`src/rtl/io_bus_pkg.sv`:
```
// Shared types and constants for the board IO access controller.
package io_bus_pkg;

    typedef enum logic [1:0] {
        IDLE   = 2'd0,
        ACCESS = 2'd1,
        RESP   = 2'd2
    } io_state_t;

    localparam logic [31:0] IO_BASE_DEFAULT = 32'hF000_0000;

    localparam logic [7:0] OFF_HEX      = 8'h00;
    localparam logic [7:0] OFF_LEDR     = 8'h04;
    localparam logic [7:0] OFF_LEDG     = 8'h08;
    localparam logic [7:0] OFF_KEYS     = 8'h10;
    localparam logic [7:0] OFF_SWITCHES = 8'h14;

endpackage

```
`src/rtl/io_rr_arbiter.sv`:
```
// Two-way round-robin arbiter; the last-grant bit resets to 1 so port 0 wins the first tie.
module io_rr_arbiter (
    input  logic clk,
    input  logic reset,
    input  logic req0,
    input  logic req1,
    input  logic accept,
    output logic gnt
);

    logic last;

    // A lone requester always wins; on a tie the port not granted last wins.
    always_comb begin
        gnt = req1;
        if (req0 && req1) begin
            gnt = ~last;
        end
    end

    always_ff @(posedge clk or negedge reset) begin
        if (!reset) begin
            last <= 1'b1;
        end else if (accept) begin
            last <= gnt;
        end
    end

endmodule

```
`src/rtl/io_bus_ctrl.sv`:
```
// Memory-mapped IO access controller: arbitrates two requesters, decodes, strobes, responds.
// Optional IOCTRL_ERR_EN adds per-port error flags and a saturating error counter.
module io_bus_ctrl
    import io_bus_pkg::*;
#(
    parameter int                        DATA_BIT_WIDTH = 32,
    parameter logic [DATA_BIT_WIDTH-1:0] IO_BASE        = IO_BASE_DEFAULT
) (
    input  logic                      clk,
    input  logic                      reset,
    input  logic                      req0_valid,
    input  logic                      req0_we,
    input  logic [DATA_BIT_WIDTH-1:0] req0_addr,
    input  logic [DATA_BIT_WIDTH-1:0] req0_wdata,
    output logic                      req0_ready,
    output logic                      rsp0_valid,
    output logic [DATA_BIT_WIDTH-1:0] rsp0_rdata,
    input  logic                      req1_valid,
    input  logic                      req1_we,
    input  logic [DATA_BIT_WIDTH-1:0] req1_addr,
    input  logic [DATA_BIT_WIDTH-1:0] req1_wdata,
    output logic                      req1_ready,
    output logic                      rsp1_valid,
    output logic [DATA_BIT_WIDTH-1:0] rsp1_rdata,
    output logic                      isHex,
    output logic                      isLedr,
    output logic                      isLedg,
    output logic                      isSwitches,
    output logic [DATA_BIT_WIDTH-1:0] dataOut,
`ifdef IOCTRL_ERR_EN
    output logic                      rsp0_err,
    output logic                      rsp1_err,
    output logic [7:0]                err_count,
`endif
    input  logic [DATA_BIT_WIDTH-1:0] ioIn
);

    io_state_t                 state, next_state;
    logic                      gnt, accept;
    logic                      lat_port, lat_we;
    logic [DATA_BIT_WIDTH-1:0] lat_addr, rdata;
    logic [7:0]                offset;
    logic                      base_hit;
    logic                      wr_hex, wr_ledr, wr_ledg, rd_keys, rd_sw, acc_ok;

    io_rr_arbiter u_arb (
        .clk    (clk),
        .reset  (reset),
        .req0   (req0_valid),
        .req1   (req1_valid),
        .accept (accept),
        .gnt    (gnt)
    );

    // Every mapped offset is word aligned, so a misaligned address can never match one.
    assign offset   = lat_addr[7:0];
    assign base_hit = (lat_addr[DATA_BIT_WIDTH-1:8] == IO_BASE[DATA_BIT_WIDTH-1:8]);
    assign wr_hex   = base_hit &&  lat_we && (offset == OFF_HEX);
    assign wr_ledr  = base_hit &&  lat_we && (offset == OFF_LEDR);
    assign wr_ledg  = base_hit &&  lat_we && (offset == OFF_LEDG);
    assign rd_keys  = base_hit && !lat_we && (offset == OFF_KEYS);
    assign rd_sw    = base_hit && !lat_we && (offset == OFF_SWITCHES);
    assign acc_ok   = wr_hex || wr_ledr || wr_ledg || rd_keys || rd_sw;

    always_ff @(posedge clk or negedge reset) begin
        if (!reset) begin
            state <= IDLE;
        end else begin
            state <= next_state;
        end
    end

    // Ready is gated by reset so nothing is offered while reset is held low.
    always_comb begin
        next_state = state;
        accept     = 1'b0;
        req0_ready = 1'b0;
        req1_ready = 1'b0;
        case (state)
            IDLE: begin
                if ((req0_valid || req1_valid) && reset) begin
                    accept     = 1'b1;
                    req0_ready = ~gnt;
                    req1_ready = gnt;
                    next_state = ACCESS;
                end
            end
            ACCESS:  next_state = RESP;
            RESP:    next_state = IDLE;
            default: next_state = IDLE;
        endcase
    end

    always_ff @(posedge clk or negedge reset) begin
        if (!reset) begin
            lat_port <= 1'b0;
            lat_we   <= 1'b0;
            lat_addr <= '0;
            dataOut  <= '0;
            rdata    <= '0;
        end else begin
            if (accept) begin
                lat_port <= gnt;
                lat_we   <= gnt ? req1_we    : req0_we;
                lat_addr <= gnt ? req1_addr  : req0_addr;
                dataOut  <= gnt ? req1_wdata : req0_wdata;
            end
            if (state == ACCESS) begin
                rdata <= (rd_keys || rd_sw) ? ioIn : '0;
            end
        end
    end

    assign isHex      = (state == ACCESS) && wr_hex;
    assign isLedr     = (state == ACCESS) && wr_ledr;
    assign isLedg     = (state == ACCESS) && wr_ledg;
    assign isSwitches = (state == ACCESS) && rd_sw;

    assign rsp0_valid = (state == RESP) && !lat_port;
    assign rsp1_valid = (state == RESP) &&  lat_port;
    assign rsp0_rdata = rdata;
    assign rsp1_rdata = rdata;

`ifdef IOCTRL_ERR_EN
    assign rsp0_err = rsp0_valid && !acc_ok;
    assign rsp1_err = rsp1_valid && !acc_ok;

    always_ff @(posedge clk or negedge reset) begin
        if (!reset) begin
            err_count <= '0;
        end else if ((state == RESP) && !acc_ok && (err_count != 8'hFF)) begin
            err_count <= err_count + 8'd1;
        end
    end
`endif

endmodule

```
`config.mk`:
```
export PLATFORM = asap7
export DESIGN_NAME = io_bus_ctrl
export DESIGN_NICKNAME = d
export VERILOG_FILES = /design/src/rtl/io_bus_pkg.sv /design/src/rtl/io_rr_arbiter.sv /design/src/rtl/io_bus_ctrl.sv
export SDC_FILE = /design/constraint.sdc
export NUM_CORES = 1
export LEC_CHECK = 0
export ABC_AREA = 1
export BUFFER_PORTS_ARGS = -buffer_cell BUFx3_ASAP7_75t_R
export CAP_MARGIN = 25
export CORE_ASPECT_RATIO = 0.75
export CORE_UTILIZATION = 49
export CORNER = TC
export CTS_CLUSTER_SIZE = 12
export DETAILED_ROUTE_END_ITERATION = 8
export GPL_ROUTABILITY_DRIVEN = 0
export PLACE_DENSITY = 0.89
export SLEW_MARGIN = 30
export SYNTH_ARGS = -nofsm -noshare
export SYNTH_HDL_FRONTEND = slang
export SYNTH_SLANG_ARGS = --single-unit
```
`constraint.sdc`:
```
# times in ps, capacitances in fF
create_clock -name clk -period 310 [get_ports clk]
set_input_delay 46.5 -clock clk [delete_from_list [all_inputs] [get_ports clk]]
set_output_delay 46.5 -clock clk [all_outputs]
set_load 0.5 [all_outputs]
```
* Word-level counts from Yosys, hierarchy flattened
Cells that the tools add are included.
** Storage, ports and cells
- Register bits :: 101
- Bits of input ports :: 166
- Output and inout port bits :: 104
** Cells by class
- Eq/ne operators :: 8
- Muxes and demuxes :: 13
- Bitwise operators :: 2
- Reduce and logical (&&, ||, !) cells :: 21
** Operators by type and width (number)
- $mux 32 :: 3
- $eq 24x24->1 const B :: 1
- $eq 8x5->1 const B :: 2
- $logic_and 1x1->1 :: 15
- $eq 8x3->1 const B :: 1
- $eq 8x4->1 const B :: 1
- $logic_not 8->1 :: 1
- $mux 1 :: 8
- $pmux 2 s2 :: 1
- $eq 2x1->1 const B :: 1
- $eq 2x2->1 const B :: 1
- $logic_not 1->1 :: 2
- $logic_not 2->1 :: 1
- $logic_or 1x1->1 :: 2
- $mux 2 :: 1
- $ne 2x2->1 const B :: 1
- $not 1->1 :: 2

* Longest topological paths before layout
- Depth after elaboration :: 5
- Gate-level depth with buffers :: 8
- Depth with buffers taken out :: 7

* Modules after synthesis
A second synthesis with hierarchy kept.
** Second synthesis, totals
- Cells, all modules :: 519
- Area, all modules :: 76.487 µm²
** Modules (own cells, without submodules)
- io_bus_ctrl :: instances 1, cells an instance 511, area each 75.597 µm², seq. area each 37.908 µm²
- io_rr_arbiter :: instances 1, cells an instance 8, area each 0.889 µm², seq. area each 0.379 µm²

* Least setup slack after synthesis
No wires, ideal clock.
- Path kind :: register to output
- Start :: register state[0]
- End :: output req1_ready
- Arrival time :: 196.7 ps
- Setup slack :: 66.8 ps
- Cell stages (with the launch flop) :: 7
- Buffers on the path :: 2
- Cell sequence :: DFFASRHQNx1 NAND2x2 NOR2x2 INVx2 NOR2x2 BUFx6f BUFx6f
** On the way
- Word-level cells in the longest chain between the ends :: 2
** RTL lines
- from (decl) :: line io_bus_ctrl.sv:38 : io_state_t state, next_state;
- from (signal assigned) :: line io_bus_ctrl.sv:69 : state <= next_state;
- $logic_not 2->1 :: line io_bus_ctrl.sv:79 : case (state)
- $mux 1 :: line io_bus_ctrl.sv:79
- to (decl) :: line io_bus_ctrl.sv:22 : output logic req1_ready,
No other way between the ends.

* Worst setup path after layout
- Start :: register lat_addr[26]
- End :: output isHex
** On the way
- Word-level cells in the longest chain between the ends :: 4
** RTL lines
- from (decl) :: line io_bus_ctrl.sv:41 : logic [DATA_BIT_WIDTH-1:0] lat_addr, rdata;
- from (signal assigned) :: line io_bus_ctrl.sv:105 : lat_addr <= gnt ? req1_addr : req0_addr;
- $eq 24x24->1 :: line io_bus_ctrl.sv:57 : assign base_hit = (lat_addr[DATA_BIT_WIDTH-1:8] == IO_BASE[DATA_BIT_WIDTH-1:8]);
- $logic_and 1x1->1 (2 in series) :: line io_bus_ctrl.sv:58 : assign wr_hex = base_hit && lat_we && (offset == OFF_HEX);
- $logic_and 1x1->1 :: line io_bus_ctrl.sv:114 : assign isHex = (state == ACCESS) && wr_hex;
- to (decl) :: line io_bus_ctrl.sv:25 : output logic isHex,
No other way between the ends.

==> flow_summary.toml <==
[floorplan]
placementRows = 39
initial_utilization_pct = 50.6
ioPinCount = 270
die_x_um = 16.4
die_h_um = 12.8
fp.coreArea_um2 = 151
design.die.area_um2 = 211

[critical_path]
worstSetupPathType = "reg -> out"
cp-start-kind = "register"
cpMaxStageDelayCell = "DFFASRHQNx1"
critical_path_arrival_ps = 285
end_kind = "primary output"
cp_common_cell = "NAND2x1"
required_ps = 264
worstPathCellList = "NAND2x1 > NOR2x1 > NAND2x1 > NOR3x1 > NAND2x1 > NOR3x1 > BUFx3"
critPathMaxFanout = 4
slowest_delay_ps = 70

[logic_synthesis]
synth_seq_cells = 101
synthDistinctLibCells = 21
syn_area_um2 = 76.5
avgSynthCellArea_um2 = 0.147
netlist_instances = 521
synth-seq-area-share_pct = 50.0
ys_warn_count = 1

[detailed_routing]
routed_wl_um = 2220
avgViaCountPerCell = 6.27
drt-initial-drc-count = 237
m2_length_um = 644
ant_nets = 0
vias = 7001
drc = 0
wl_m4_um = 407
firstDrtPassIters = 4
wl_per_cell_um = 1.99
wl_m3_um = 1030

[finish]
layout_commonest_cell = "BUFx3"
finalNetCount = 1199
area_growth_pct = 54.8
stdcell_count = 1116
drive_gt1_share_pct = 47.1
n_antenna_cell = 0
fillers = 649
utilization_pct = 78.3
final_cell_mix = "BUFx3 (301), BUFx2 (162), DFFASRHQNx1 (101), TIEHIx1 (101)"

[outcome]
outcome = "complete, but fails checks"
violations = "hold timing, setup timing"

[sta]
max_freq_ghz = 3.02
slew_headroom_pct = 15.1
skew_ps = 6.69
post-route-min-period_ps = 331
tns_ps = -57.7
final_max_slew_viol_count = 0
rsz0062_at_grt = "true"
hold_viol_final = 13
setup_slack_ps = -21.4
hold-worst-slack_ps = -5.16
setup_viol = 4
period_share_pct = 107
worst-slew-pin-transition_ps = 272

[worst_hold_path]
worstHoldPathType = "in -> async"

[cts]
clockBufferDepth = 2
clk_pin_slew_worst_paths_ps = 32
clkSinkCount = 101
root_buffer = "BUFx4"
insertion_delay_ps = 69
cts_htree_levels = 3
cts_buffers = 9
cts_tree = "built"

[grt]
first_global_vias = 7011
grt-ovfl-total = 0
grt_use_total_pct = 12.8
grt_max_degree = 102
grt_pass1_wl_um = 3450

[pwr]
p_per_area_nw_per_um2 = 9390
vdd_drop_max_v = 0.00458
leakagePower_nw = 93.2

[placement]
dpl_worst_slack_ps = 41.5
place.port_buffers = 269
dp_hpwl_um = 1450
place_inst = 914

[flow_run]
drv_cap = 0
-- worst max-delay path: cells and delay by family, from the launching register on --
kind / cells / cell delay, ps
AND/OR/NAND/NOR: 6 / 124
buffers and inverters: 1 / 21
flip-flops: 1 / 70
-- through the flow --
step	cell area (um2)	power, mW
floorplan	80.9	0.651
global placement	102	0.777
detailed placement	102	0.780
CTS	118	1.10
global route	118	1.15
finish	118	1.11
-- flip-flops by register name, summed over array words and instances (netlist names) --
register,flops
dataOut,32
lat_addr,32
rsp0_rdata,32
state,2
lat_port,1
lat_we,1
u_arb.last,1
-- kinds of logic after synthesis --
group	Yosys count	synth area share [%]
AOI/OAI and AO/OA	133	21.4
buffers and inverters	144	11.6
and+or+nand+nor	142	16.8
other	1	0.0572
DFF	101	50.0
-- Yosys cell counts (all sizes together) --
cell / n / area, um2
AND3: 3 / 0.262
AND4: 2 / 0.204
AO21: 35 / 3.06
AO221: 65 / 9.48
BUF: 66 / 5.48
DFFASRHQN: 101 / 38.3
INV: 78 / 3.43
NAND2: 51 / 4.52
NAND3: 1 / 0.160
NOR2: 78 / 6.94
NOR3: 2 / 0.321
OAI21: 33 / 3.85
OR2: 1 / 0.0875
OR3: 2 / 0.175
OR4: 2 / 0.204
TIEHI: 1 / 0.0437
-- final cells by class --
class / count / area (um2) / share of cell area [%]
inverters: 78 / 3.44 / 2.91
clock buffers: 9 / 0.919 / 0.776
clock inverters: 7 / 1.11 / 0.936
tie cells: 101 / 4.42 / 3.73
multi-input cells: 275 / 29.3 / 24.7
flip-flops and latches: 101 / 38.3 / 32.3
well taps: 78 / 2.27 / 1.92
repair buffers: 467 / 38.7 / 32.7
-- final timing paths --
path | from | to | slack (ps) | depth (start not counted)
min in group clk | req0_addr[31] | lat_addr[31]$_DFFE_PN0P_ | 13 | 3
max in group asynchronous | reset | dataOut[26]$_DFFE_PN0P_ | 219 | 2
setup reg to reg | state[1]$_DFFE_PN0P_ | dataOut[30]$_DFFE_PN0P_ | 18 | 9
hold reg to reg | rsp0_rdata[25]$_DFFE_PN0P_ | rsp0_rdata[25]$_DFFE_PN0P_ | 67 | 2
setup / recovery | lat_addr[26]$_DFFE_PN0P_ | isHex | -21 | 7
hold / removal | reset | dataOut[5]$_DFFE_PN0P_ | -5 | 2
-- what timing repair did --
item | 4_1_cts | 5_1_grt
endpoints found under the setup margin | 6 | 5
gates cloned | 0 | 0
hold buffers | 162 | 0
gates resized for setup | 1 | 0
setup buffers | 17 | 7
endpoints found under the hold margin | 97 | 0
pin swaps | 6 | 4
-- power by group --
part	switching [mW]	internal (mW)	total, mW
sequential	0.0582	0.388	0.446
clock	0.144	0.0668	0.210
combinational	0.183	0.272	0.456
-- routing by layer --
metal | track usage (%) | up-vias
M1 | - | 2623
M2 | 27.1 | 3521
M3 | 24.9 | 699
M4 | 6.47 | 156
M5 | 4.72 | 2
M6 | 0 | 0
M7 | 0 | -
Note: power is estimated with default switching activity, not from simulation.
